`config.mk`:
```
export PLATFORM = ihp-sg13g2
export DESIGN_NAME = uart_rx_oversampler
export DESIGN_NICKNAME = d
export VERILOG_FILES = /design/src/rtl/uart_rx_oversampler.sv
export SDC_FILE = /design/constraint.sdc
export NUM_CORES = 1
export LEC_CHECK = 0
export ABC_AREA = 0
export BUFFER_PORTS_ARGS = -buffer_cell sg13g2_buf_2
export CORE_MARGIN = 20
export CORE_UTILIZATION = 55
export DETAILED_ROUTE_END_ITERATION = 10
export HOLD_SLACK_MARGIN = 0.08
export PLACE_DENSITY_LB_ADDON = 0.3
export SLEW_MARGIN = 10
export SYNTH_ARGS = -nofsm -noshare
export SYNTH_HDL_FRONTEND = slang
export SYNTH_SLANG_ARGS = --single-unit
export TNS_END_PERCENT = 50
```
`constraint.sdc`:
```
create_clock -name clk -period 2.2 [get_ports clk]
set_input_delay 0.11 -clock clk [delete_from_list [all_inputs] [get_ports clk]]
set_output_delay 0.11 -clock clk [all_outputs]
set_load 0.01 [all_outputs]
```
`src/rtl/uart_rx_oversampler.sv`:
```
// ---------------------------------------------------------------------------
// uart_rx_oversampler
//
// UART receive stage. Samples the asynchronous serial line on oversample
// ticks taken from the baud generator's clock, finds each bit centre and
// assembles N-data-bit frames LSB first. The received word is handed to
// the bus side through a valid/ready holding register.
//
// Optional feature: define UART_RX_PARITY_EN to insert an even-parity bit
// between the data bits and the stop bit and to add the parity_err port.
//
// Parameters
//   DATA_BITS     data bits per frame (5..9)
//   OVERSAMPLING  oversample ticks per bit period (even, >= 4)
//
// Ports
//   clk          system clock, all logic in this domain
//   rst_n        asynchronous active-low reset
//   baud_clk     oversample clock; each synced rising edge is one tick
//   rx           serial line, idle high, asynchronous to clk
//   rx_data      received word holding register
//   rx_valid     rx_data holds an unread word
//   rx_ready     consumer takes rx_data when rx_valid && rx_ready
//   frame_err    1-cycle pulse: stop bit sampled low
//   overrun_err  1-cycle pulse: word completed while previous one unread
//   parity_err   1-cycle pulse: parity mismatch (UART_RX_PARITY_EN only)
//   busy         receiver is not idle
// ---------------------------------------------------------------------------
module uart_rx_oversampler #(
   parameter int DATA_BITS    = 8,
   parameter int OVERSAMPLING = 16
) (
   input  logic                 clk,
   input  logic                 rst_n,
   input  logic                 baud_clk,
   input  logic                 rx,
   output logic [DATA_BITS-1:0] rx_data,
   output logic                 rx_valid,
   input  logic                 rx_ready,
   output logic                 frame_err,
   output logic                 overrun_err,
`ifdef UART_RX_PARITY_EN
   output logic                 parity_err,
`endif
   output logic                 busy
);

   localparam int CNT_W = $clog2(OVERSAMPLING);
   localparam int IDX_W = $clog2(DATA_BITS);
   localparam logic [CNT_W-1:0] CNT_HALF = CNT_W'(OVERSAMPLING/2 - 1);
   localparam logic [CNT_W-1:0] CNT_LAST = CNT_W'(OVERSAMPLING - 1);
   localparam logic [IDX_W-1:0] IDX_LAST = IDX_W'(DATA_BITS - 1);

   typedef enum logic [2:0] {
      S_IDLE, S_START, S_DATA, S_PARITY, S_STOP, S_BREAK
   } state_t;

   state_t               state, state_nxt;
   logic                 rx_s1, rx_s2, rx_prev;
   logic                 bd_s1, bd_s2, bd_prev;
   logic                 rx_fall, tick;
   logic                 smp_half, smp_full;
   logic                 data_shift, complete;
   logic [CNT_W-1:0]     cnt;
   logic [IDX_W-1:0]     bit_idx;
   logic [DATA_BITS-1:0] shreg;
`ifdef UART_RX_PARITY_EN
   logic                 par_smp;
   logic                 par_bit;
`endif

   // Synchronizers preset to 1: an idle line and a "high" baud clock, so
   // leaving reset never manufactures a falling edge or a spurious tick.
   always_ff @(posedge clk or negedge rst_n) begin
      if (!rst_n) begin
         {rx_s1, rx_s2, rx_prev} <= 3'b111;
         {bd_s1, bd_s2, bd_prev} <= 3'b111;
      end else begin
         {rx_s1, rx_s2, rx_prev} <= {rx, rx_s1, rx_s2};
         {bd_s1, bd_s2, bd_prev} <= {baud_clk, bd_s1, bd_s2};
      end
   end

   assign rx_fall  = rx_prev & ~rx_s2;
   assign tick     = bd_s2 & ~bd_prev;
   // Half-bit point for start validation, full-bit point for every later
   // bit: the start check lands mid-bit, so each later sample does too.
   assign smp_half = tick && (cnt == CNT_HALF);
   assign smp_full = tick && (cnt == CNT_LAST);

   // ---------------- FSM: state register ----------------
   always_ff @(posedge clk or negedge rst_n) begin
      if (!rst_n) state <= S_IDLE;
      else        state <= state_nxt;
   end

   // ---------------- FSM: next state ----------------
   always_comb begin
      state_nxt = state;
      case (state)
         S_IDLE:   if (rx_fall) state_nxt = S_START;
         S_START:  if (smp_half) state_nxt = rx_s2 ? S_IDLE : S_DATA;
         S_DATA:   if (smp_full && bit_idx == IDX_LAST)
`ifdef UART_RX_PARITY_EN
                      state_nxt = S_PARITY;
`else
                      state_nxt = S_STOP;
`endif
         S_PARITY: if (smp_full) state_nxt = S_STOP;
         S_STOP:   if (smp_full) state_nxt = rx_s2 ? S_IDLE : S_BREAK;
         // A held-low line must return high before a new start can count.
         S_BREAK:  if (rx_s2) state_nxt = S_IDLE;
         default:  state_nxt = S_IDLE;
      endcase
   end

   // ---------------- FSM: outputs / datapath strobes ----------------
   always_comb begin
      busy       = (state != S_IDLE);
      data_shift = (state == S_DATA) && smp_full;
      complete   = (state == S_STOP) && smp_full;
`ifdef UART_RX_PARITY_EN
      par_smp    = (state == S_PARITY) && smp_full;
`endif
   end

   // Tick counter restarts on every state change so each state measures
   // its own sample point from its entry.
   always_ff @(posedge clk or negedge rst_n) begin
      if (!rst_n) begin
         cnt <= '0;
      end else if (state_nxt != state) begin
         cnt <= '0;
      end else if (tick) begin
         cnt <= (cnt == CNT_LAST) ? '0 : cnt + CNT_W'(1);
      end
   end

   always_ff @(posedge clk or negedge rst_n) begin
      if (!rst_n) begin
         bit_idx <= '0;
         shreg   <= '0;
      end else begin
         if (state == S_START) bit_idx <= '0;
         else if (data_shift) begin
            shreg[bit_idx] <= rx_s2;
            bit_idx        <= bit_idx + IDX_W'(1);
         end
      end
   end

`ifdef UART_RX_PARITY_EN
   always_ff @(posedge clk or negedge rst_n) begin
      if (!rst_n)       par_bit <= 1'b0;
      else if (par_smp) par_bit <= rx_s2;
   end
`endif

   // Holding register. A completion always loads, even with a bad stop
   // bit, and wins over a same-cycle accept.
   always_ff @(posedge clk or negedge rst_n) begin
      if (!rst_n) begin
         rx_data     <= '0;
         rx_valid    <= 1'b0;
         frame_err   <= 1'b0;
         overrun_err <= 1'b0;
`ifdef UART_RX_PARITY_EN
         parity_err  <= 1'b0;
`endif
      end else begin
         frame_err   <= 1'b0;
         overrun_err <= 1'b0;
`ifdef UART_RX_PARITY_EN
         parity_err  <= 1'b0;
`endif
         if (complete) begin
            rx_data     <= shreg;
            rx_valid    <= 1'b1;
            frame_err   <= ~rx_s2;
            overrun_err <= rx_valid & ~rx_ready;
`ifdef UART_RX_PARITY_EN
            parity_err  <= ^{shreg, par_bit};
`endif
         end else if (rx_valid && rx_ready) begin
            rx_valid <= 1'b0;
         end
      end
   end

endmodule

```
==> flow_summary.json, run 1 <==
{
  "drc": 0,
  "hold_path.class": "reg -> reg",
  "yosysWarnings": 1,
  "synth_area_per_cell_um2": 20.7,
  "synth_xor_area_share_pct": 2.08,
  "synth_mux_area_share_pct": 10.4,
  "worst_path_max_delay_cell": "buf_1",
  "yosys.cell_count.top_type": "dfrbpq_1",
  "critPathMaxFanout": 7,
  "grt_max_degree": 9,
  "antenna_found_initial": 0,
  "synth.distinct_cells": 24,
  "cts_buffer_depth": 2,
  "finalClockSkew_ps": 4.93,
  "cts_resized": 0,
  "cp_top_family": "simple AND/OR/NAND/NOR gates",
  "hold_viol": 0,
  "holdPathStages": 0,
  "multiInputGateArea_um2": 1020,
  "path_class": "reg -> reg",
  "antenna_cells": 0,
  "fill_cells": 228,
  "globalplace.congestion": 0.484,
  "critPathRequiredTime_ps": 2300,
  "grt_usage_pct": 5.08,
  "clk_pin_slew_ps": 40,
  "io_pins": 17,
  "cts_tree": "built",
  "drv_cap": 0,
  "dieArea_um2": 12400,
  "via_per_inst": 6.11,
  "syn_inst": 135,
  "wl_per_cell_um": 23.5,
  "cp-end-kind": "flop",
  "setup_viol": 0,
  "synth-compound-area-share_pct": 5.13,
  "ys_seq_elements": 35,
  "io_buffer_count": 16,
  "cts_setup_buffers": 0,
  "peakVddDrop_v": 0.00271,
  "place_hpwl_um": 3060,
  "initial_core_util_pct": 57.7,
  "drive_gt1_share_pct": 16.0,
  "tap_cells": 0,
  "overflow": 0,
  "yosysTopAreaCell": "dfrbpq_1",
  "synthTopCellsByArea": "dfrbpq_1 61%, mux2_1 10%, nand2_1 3.6%",
  "slew-limit-headroom_pct": 86.8,
  "grt_pass1_wl_um": 6770,
  "core_area_um2": 4830,
  "synth_top_area_share_pct": 61.4,
  "p_per_area_nw_per_um2": 446,
  "drtAntennaViolNets": 0,
  "fanout_violations": 0,
  "synth-simple-area-share_pct": 18.9,
  "nets": 177,
  "status": "completed",
  "clock-root-buffer": "buf_4",
  "ctsHoldBuffers": 4,
  "worst_r2r_path_depth": 5,
  "cts_buffers": 9,
  "grt_setup_unrepaired": "false",
  "totalWireLength_um": 4110,
  "synth_ff_type": "dfrbpq_1",
  "first_iter_violations": 76,
  "worstMarginPinSlew_ps": 330,
  "rows": 18,
  "critical_path_buf_inv_count": 1,
  "cp.depth": 5,
  "die_height_um": 111,
  "crit_chain": "nor2b_2, and3_1, nand2_1, buf_1, mux2_1",
  "maxSlewViolCount": 0,
  "clock_sinks": 35,
  "die_x_um": 111,
  "clk_latency_ps": 220,
  "finalPower_mw": 1.43,
  "cp.arrival_ps": 1350,
  "h-tree-depth": 3,
  "timing.final.crit_share_pct": 56.8,
  "period_minus_slack_ps": 1250,
  "hold_slack_ps": 197,
  "grt_pass1_vias": 1080,
  "synthesis.area_um2": 2790,
  "timing.fmax_mhz": 800,
  "first_pass_iters": 4,
  "critPathMaxStageDelay_ps": 220,
  "p_leak_nw": 121,
  "syn-num-nets": 140,
  "critPathLaunchType": "flop",
  "dr_total_vias": 1070,
  "synth_comb_area_leader": "simple AND/OR/NAND/NOR gates",
  "regArea_um2": 1710,
  "finalSetupTns_ps": 0,
  "area_growth_pct": 14.6,
  "synth_common_cells": "35 x dfrbpq_1, 16 x mux2_1, 14 x nand2_1, 8 x nor2_1, 8 x o21ai_1",
  "seq_area_frac_synth_pct": 61.4
}
-- state kept, by name (all words and copies together), names as in the netlist --
name	flops
shreg	8
rx_s1	1
rx_s2	1
overrun_err	1
bd_prev	1
rx_prev	1
bit_idx	3
rx_valid	1
state	3
bd_s1	1
rx_data	8
cnt	4
bd_s2	1
frame_err	1
-- worst paths after layout --
check / end / slack, ps / startpoint
max: rx_data[2] / 950 / bd_prev
min: rx_s2 / 200 / rx_s1
max reg2reg: rx_data[2] / 950 / bd_prev
min reg2reg: rx_s2 / 200 / rx_s1
max in group asynchronous: rx_data[3] / 1070 / rst_n
min in group asynchronous: cnt[3] / 440 / rst_n
-- routing by layer --
layer   vias up  track usage (%)  routed length [µm]
Metal5        -                0                   0
Metal4        0                0                 120
Metal3       23             6.75                1630
Metal2      474             14.7                2360
Metal1      573                -                   -
-- cell families (layout without fill, tap and decap cells) --
logic type      after synthesis  count (layout)
flops                        35              35
compound gates               15              15
buf+inv                       9              49
mux                          16              16
xor+xnor                      4               4
simple gates                 56              56
-- final cells by class --
type	count	area share (%)
Multi-Input combinational cell	91	31.8
Clock buffer	9	4.08
Inverter	6	1.02
Clock inverter	5	0.851
Timing Repair Buffer	29	8.62
Sequential cell	35	53.6
-- through the flow --
stage,util (%),instances,area [µm²],setup WS [ps]
floorplan,-,135,2790,1180
global placement,61.6,157,2980,990
detailed placement,61.6,157,2980,944
CTS,66.2,175,3200,922
global route,66.2,175,3200,831
finish,66.2,175,3200,950
-- layout by cell type (no fill, tap or decap) --
cell type,instances
xnor2_1,1
buf_1,9
or2_1,1
nand4_1,4
dlygate4sd3_1,4
and3_1,3
a21o_1,1
nand2b_1,6
buf_4,9
nor4_2,2
xor2_1,3
a22oi_1,2
dfrbpq_1,35
mux2_1,16
nand2_1,14
o21ai_1,8
nor2b_2,1
a21oi_1,4
buf_2,16
nand3_1,1
nand3b_1,3
nor2_1,8
nor3_1,2
inv_1,11
and2_1,7
nor2b_1,4
-- worst reg2reg max path, delay by kind of cell, from the launching register on --
kind | cells | stage delay, ps
buffers and inverters | 1 | 220
DFF | 1 | 190
muxes | 1 | 180
and+or+nand+nor | 3 | 540
-- power breakdown --
part / switching [mW] / total [mW] / internal (mW)
registers: 0.0446 / 0.972 / 0.927
clock network: 0.144 / 0.301 / 0.156
logic: 0.0830 / 0.153 / 0.0697
total: 0.272 / 1.43 / 1.15
Note: power is estimated with default switching activity, not from simulation.
==> inputs of run 2 (changes only) <==
Clock period 2.2 ns to 1.2 ns, I/O delays scaled along.
==> flow_summary.json, run 2 (synthesis gave the netlist of run 1 again) <==
{
  "critPathRequiredTime_ps": 1300,
  "first_iter_violations": 88,
  "path_class": "reg -> reg",
  "finalSetupTns_ps": 0,
  "worst_path_max_delay_cell": "dfrbpq_1",
  "fill_cells": 223,
  "antenna_cells": 0,
  "dieArea_um2": 12400,
  "setup_viol": 0,
  "antenna_found_initial": 0,
  "clock-root-buffer": "buf_4",
  "hold_viol": 0,
  "drive_gt1_share_pct": 16.4,
  "critPathMaxStageDelay_ps": 240,
  "critPathMaxFanout": 8,
  "cts_tree": "built",
  "die_height_um": 111,
  "fin_area_um2": 3270,
  "timing.final.crit_share_pct": 92.3,
  "h-tree-depth": 3,
  "initial_core_util_pct": 57.7,
  "final_cell_mix": "35 x dfrbpq_1, 17 x buf_2, 16 x mux2_1, 15 x buf_1, 14 x nand2_1",
  "crit_chain": "and2_1, and3_1, nand2_1, buf_4, buf_1, nor2_1",
  "grt_usage_pct": 5.17,
  "r2r_slack_ps": 90,
  "drtAntennaViolNets": 0,
  "totalWireLength_um": 4290,
  "p_per_area_nw_per_um2": 810,
  "status": "completed",
  "hold_path.class": "reg -> reg",
  "cp.arrival_ps": 1200,
  "slew-limit-headroom_pct": 91.0,
  "worstMarginPinSlew_ps": 225,
  "place_hpwl_um": 3190,
  "wl_per_cell_um": 23.4,
  "grt_max_degree": 9,
  "dr_total_vias": 1060,
  "cts_buffer_depth": 2,
  "globalplace.congestion": 0.485,
  "tap_cells": 0,
  "cp-end-kind": "flop",
  "grt_setup_unrepaired": "false",
  "grt_pass1_wl_um": 6800,
  "grt_pass1_vias": 1079,
  "area_growth_pct": 17.0,
  "clk_latency_ps": 220,
  "clk_pin_slew_ps": 50,
  "nets": 185,
  "cts_buffers": 9,
  "overflow": 0,
  "p_leak_nw": 118,
  "dp_slack_ps": 75.6,
  "core_area_um2": 4830,
  "rows": 18,
  "io_buffer_count": 16,
  "first_pass_iters": 4,
  "hold_slack_ps": 194,
  "timing.fmax_mhz": 903,
  "clock_sinks": 35,
  "maxSlewViolCount": 0,
  "fanout_violations": 0,
  "multiInputGateArea_um2": 1020,
  "drv_cap": 0,
  "dpl_cell_area_um2": 3040,
  "cts_setup_buffers": 0,
  "final_common_cell": "dfrbpq_1",
  "period_minus_slack_ps": 1110,
  "io_pins": 17,
  "drc": 0,
  "reg_top3": "rx_data: 8 flops, shreg: 8 flops, cnt: 4 flops",
  "regArea_um2": 1710,
  "critPathLaunchType": "flop",
  "setup_slack_ps": 92.6,
  "finalClockSkew_ps": 9.05,
  "die_x_um": 111,
  "peakVddDrop_v": 0.00378,
  "via_per_inst": 5.79
}
-- run 2: cell types whose count changed in the layout (fill, tap and decap cells not counted) --
| cell | change |
|---|---|
| buf_1 | +6 |
| buf_2 | +1 |
| buf_4 | +1 |
-- run 2: layer usage --
metal   share of wire [%]  GRT usage (%)  routed length, µm
Metal3                 40           7.36               1730
Metal5                  0              0                  0
Metal4                1.7              0                 72
Metal2                 58           14.2               2490
-- run 2: report_power, final --
part	switching, mW	internal [mW]	total (mW)
combinational	0.184	0.141	0.325
sequential	0.0578	1.70	1.76
clock	0.275	0.287	0.562
total	0.516	2.13	2.64
-- run 2: through the flow --
stage                     util [%]  cells  power (mW)
after floorplan                  -    135        1.97
after global placement        62.8    165        2.07
after detailed placement      62.8    165        2.09
after CTS                     67.4    183        2.65
after global routing          67.6    183        2.74
final                         67.6    183        2.64
-- run 2: layout make-up --
class / count / share of cell area, %
flip-flops and latches: 35 / 52.5
clock buffers: 9 / 4.00
inverters: 6 / 1.00
repair buffers: 37 / 10.5
multi-input cells: 91 / 31.2
clock inverters: 5 / 0.833
-- run 2: path summary, 6_finish.rpt --
check,start,to,cells past startpoint
hold / removal,rx_s1,rx_s2,0
setup reg to reg,cnt[3],overrun_err,6
setup / recovery,cnt[3],overrun_err,6
min in group asynchronous,rst_n,cnt[3],2
max in group asynchronous,rst_n,state[1],3
hold reg to reg,rx_s1,rx_s2,0
-- run 2: worst max-delay path: cells and delay by family (launching register included) --
kind | cells | cell delay, ps
flops | 1 | 240
simple gates | 4 | 500
buf+inv | 2 | 240
-- run 2: timing repair --
item	CTS	global route
hold buffers	4	0
resized for setup	0	2
hold endpoints to repair	6	0
setup endpoints to repair	0	3
==> inputs of run 3 (changes only) <==
==> constraint.sdc (replaced) <==
create_clock -name clk -period 1.2 [get_ports clk]
set_input_delay 0.36 -clock clk [delete_from_list [all_inputs] [get_ports clk]]
set_output_delay 0.36 -clock clk [all_outputs]
set_load 0.01 [all_outputs]
==> flow_summary.json, run 3 (synthesis gave the netlist of run 1 again) <==
{
  "drc": 0,
  "totalWireLength_um": 4240,
  "rr_startpoint": "cnt[3]",
  "dr_total_vias": 1061,
  "timing.final.crit_share_pct": 96.9,
  "drv_cap": 0,
  "io_pins": 17,
  "clk_pin_slew_ps": 40,
  "initial_core_util_pct": 57.7,
  "antenna_cells": 0,
  "cp-startpoint": "state[2]",
  "core_area_um2": 4830,
  "area_growth_pct": 14.7,
  "wl_metal2_um": 2460,
  "grt_pass1_wl_um": 6930,
  "status": "completed",
  "fanout_violations": 0,
  "grt_max_degree": 9,
  "timing.fmax_mhz": 860,
  "p_switching_uw": 503,
  "route.metal3.wl_um": 1700,
  "finalSetupTns_ps": 0,
  "peakVddDrop_v": 0.00898,
  "clk_latency_ps": 220,
  "hold_slack_ps": 195,
  "finalPower_mw": 2.63,
  "critPathRequiredTime_ps": 840,
  "final_cell_mix": "34 x dfrbpq_1, 19 x buf_2, 16 x mux2_1, 14 x nand2_1, 14 x buf_1",
  "first_pass_iters": 4,
  "grt_usage_pct": 5.27,
  "p_per_area_nw_per_um2": 822,
  "drtAntennaViolNets": 0,
  "nets": 181,
  "power.internal_mw": 2.13,
  "die_x_um": 111,
  "dp.cells": 164,
  "clock-root-buffer": "buf_4",
  "path_class": "reg -> out",
  "cts_tree": "built",
  "io_buffer_count": 16,
  "via_per_inst": 5.93,
  "grt_pass1_vias": 1079,
  "setup_viol": 0,
  "maxSlewViolCount": 0,
  "grt_setup_unrepaired": "true",
  "metal4_length_um": 85,
  "hp-start": "bd_s1",
  "worstMarginPinSlew_ps": 223,
  "reg_top3": "rx_data: 8 flops, shreg: 8 flops, cnt: 4 flops",
  "slew-limit-headroom_pct": 91.1,
  "finalClockSkew_ps": 5.40,
  "antenna_found_initial": 0,
  "final_common_cell": "dfrbpq_1",
  "die_height_um": 111,
  "period_minus_slack_ps": 1160,
  "cp-end-kind": "output pin",
  "clock_sinks": 35,
  "critPathLaunchType": "flop",
  "clkPwrFrac_pct": 20.9,
  "drive_gt1_share_pct": 18.4,
  "dieArea_um2": 12400,
  "p_sw_share_pct": 19.1,
  "cts_buffer_depth": 2,
  "hold_viol": 0,
  "wl_per_cell_um": 23.7,
  "first_iter_violations": 66,
  "cp.arrival_ps": 800,
  "place_hpwl_um": 3160,
  "tap_cells": 0,
  "cts_buffers": 9,
  "pwr-share-comb_pct": 12.3,
  "overflow": 0,
  "hold_path.class": "reg -> reg",
  "fin_cells": 179,
  "ctsHoldBuffers": 0,
  "critPathMaxFanout": 4,
  "fin_util_pct": 66.2,
  "h-tree-depth": 3,
  "rows": 18,
  "p_leak_nw": 120,
  "seq_power_share_pct": 66.8,
  "globalplace.congestion": 0.484
}
-- run 3: cell types whose count changed in the layout (fill, tap and decap cells not counted), sizes merged --
cell / change
dlygate4sd3: -4
-- run 3: worst max-delay path, stage by stage (launching register included) --
cell and delay [ps]:
dfrbpq_2 200, or2_1 150, nand2b_1 130, buf_2 110
-- run 3: area by class of cell --
cell class              count  area [µm²]
inverters                   6        34.5
clock buffers               9         131
flip-flops and latches     35        1720
repair buffers             33         274
clock inverters             5        27.2
multi-input cells          91        1020
fillers                   232        1630
-- run 3: power by group through the flow --
stage	sequential [mW]	combinational, mW	clock [mW]
after floorplan	1.77	0.202	0
after global placement	1.77	0.302	0
after detailed placement	1.77	0.311	0
after CTS	1.76	0.315	0.564
after global routing	1.76	0.355	0.609
final	1.76	0.322	0.549
-- run 3: timing repair --
| action | 4_1_cts | 5_1_grt |
|---|---|---|
| gates resized for setup | 1 | 2 |
| gates cloned | 0 | 0 |
| pin swaps | 0 | 2 |
| setup buffers | 0 | 1 |
| setup endpoints to repair | 1 | 9 |
-- run 3: per-layer routing --
layer	up-vias	part of all wire (%)	track usage, %
Metal3	24	40	7.54
Metal1	576	-	-
Metal2	461	58	14.5
Metal5	-	0	0
Metal4	0	2.0	0
-- run 3: stage by stage --
step	setup WS (ps)	instance area (µm²)
floorplan	182	2790
global placement	107	3030
detailed placement	78.8	3030
CTS	13.8	3190
global route	-18.7	3200
finish	37.1	3200
-- run 3: path summary, 6_finish.rpt --
check | end | slack, ps | depth (start not counted)
worst max-delay path | busy | 40 | 3
worst min-delay path | bd_s2 | 190 | 0
min in group asynchronous | rx_s1 | 370 | 1
max in group asynchronous | shreg[5] | 540 | 2
worst min register to register | bd_s2 | 190 | 0
worst max register to register | rx_data[1] | 80 | 5
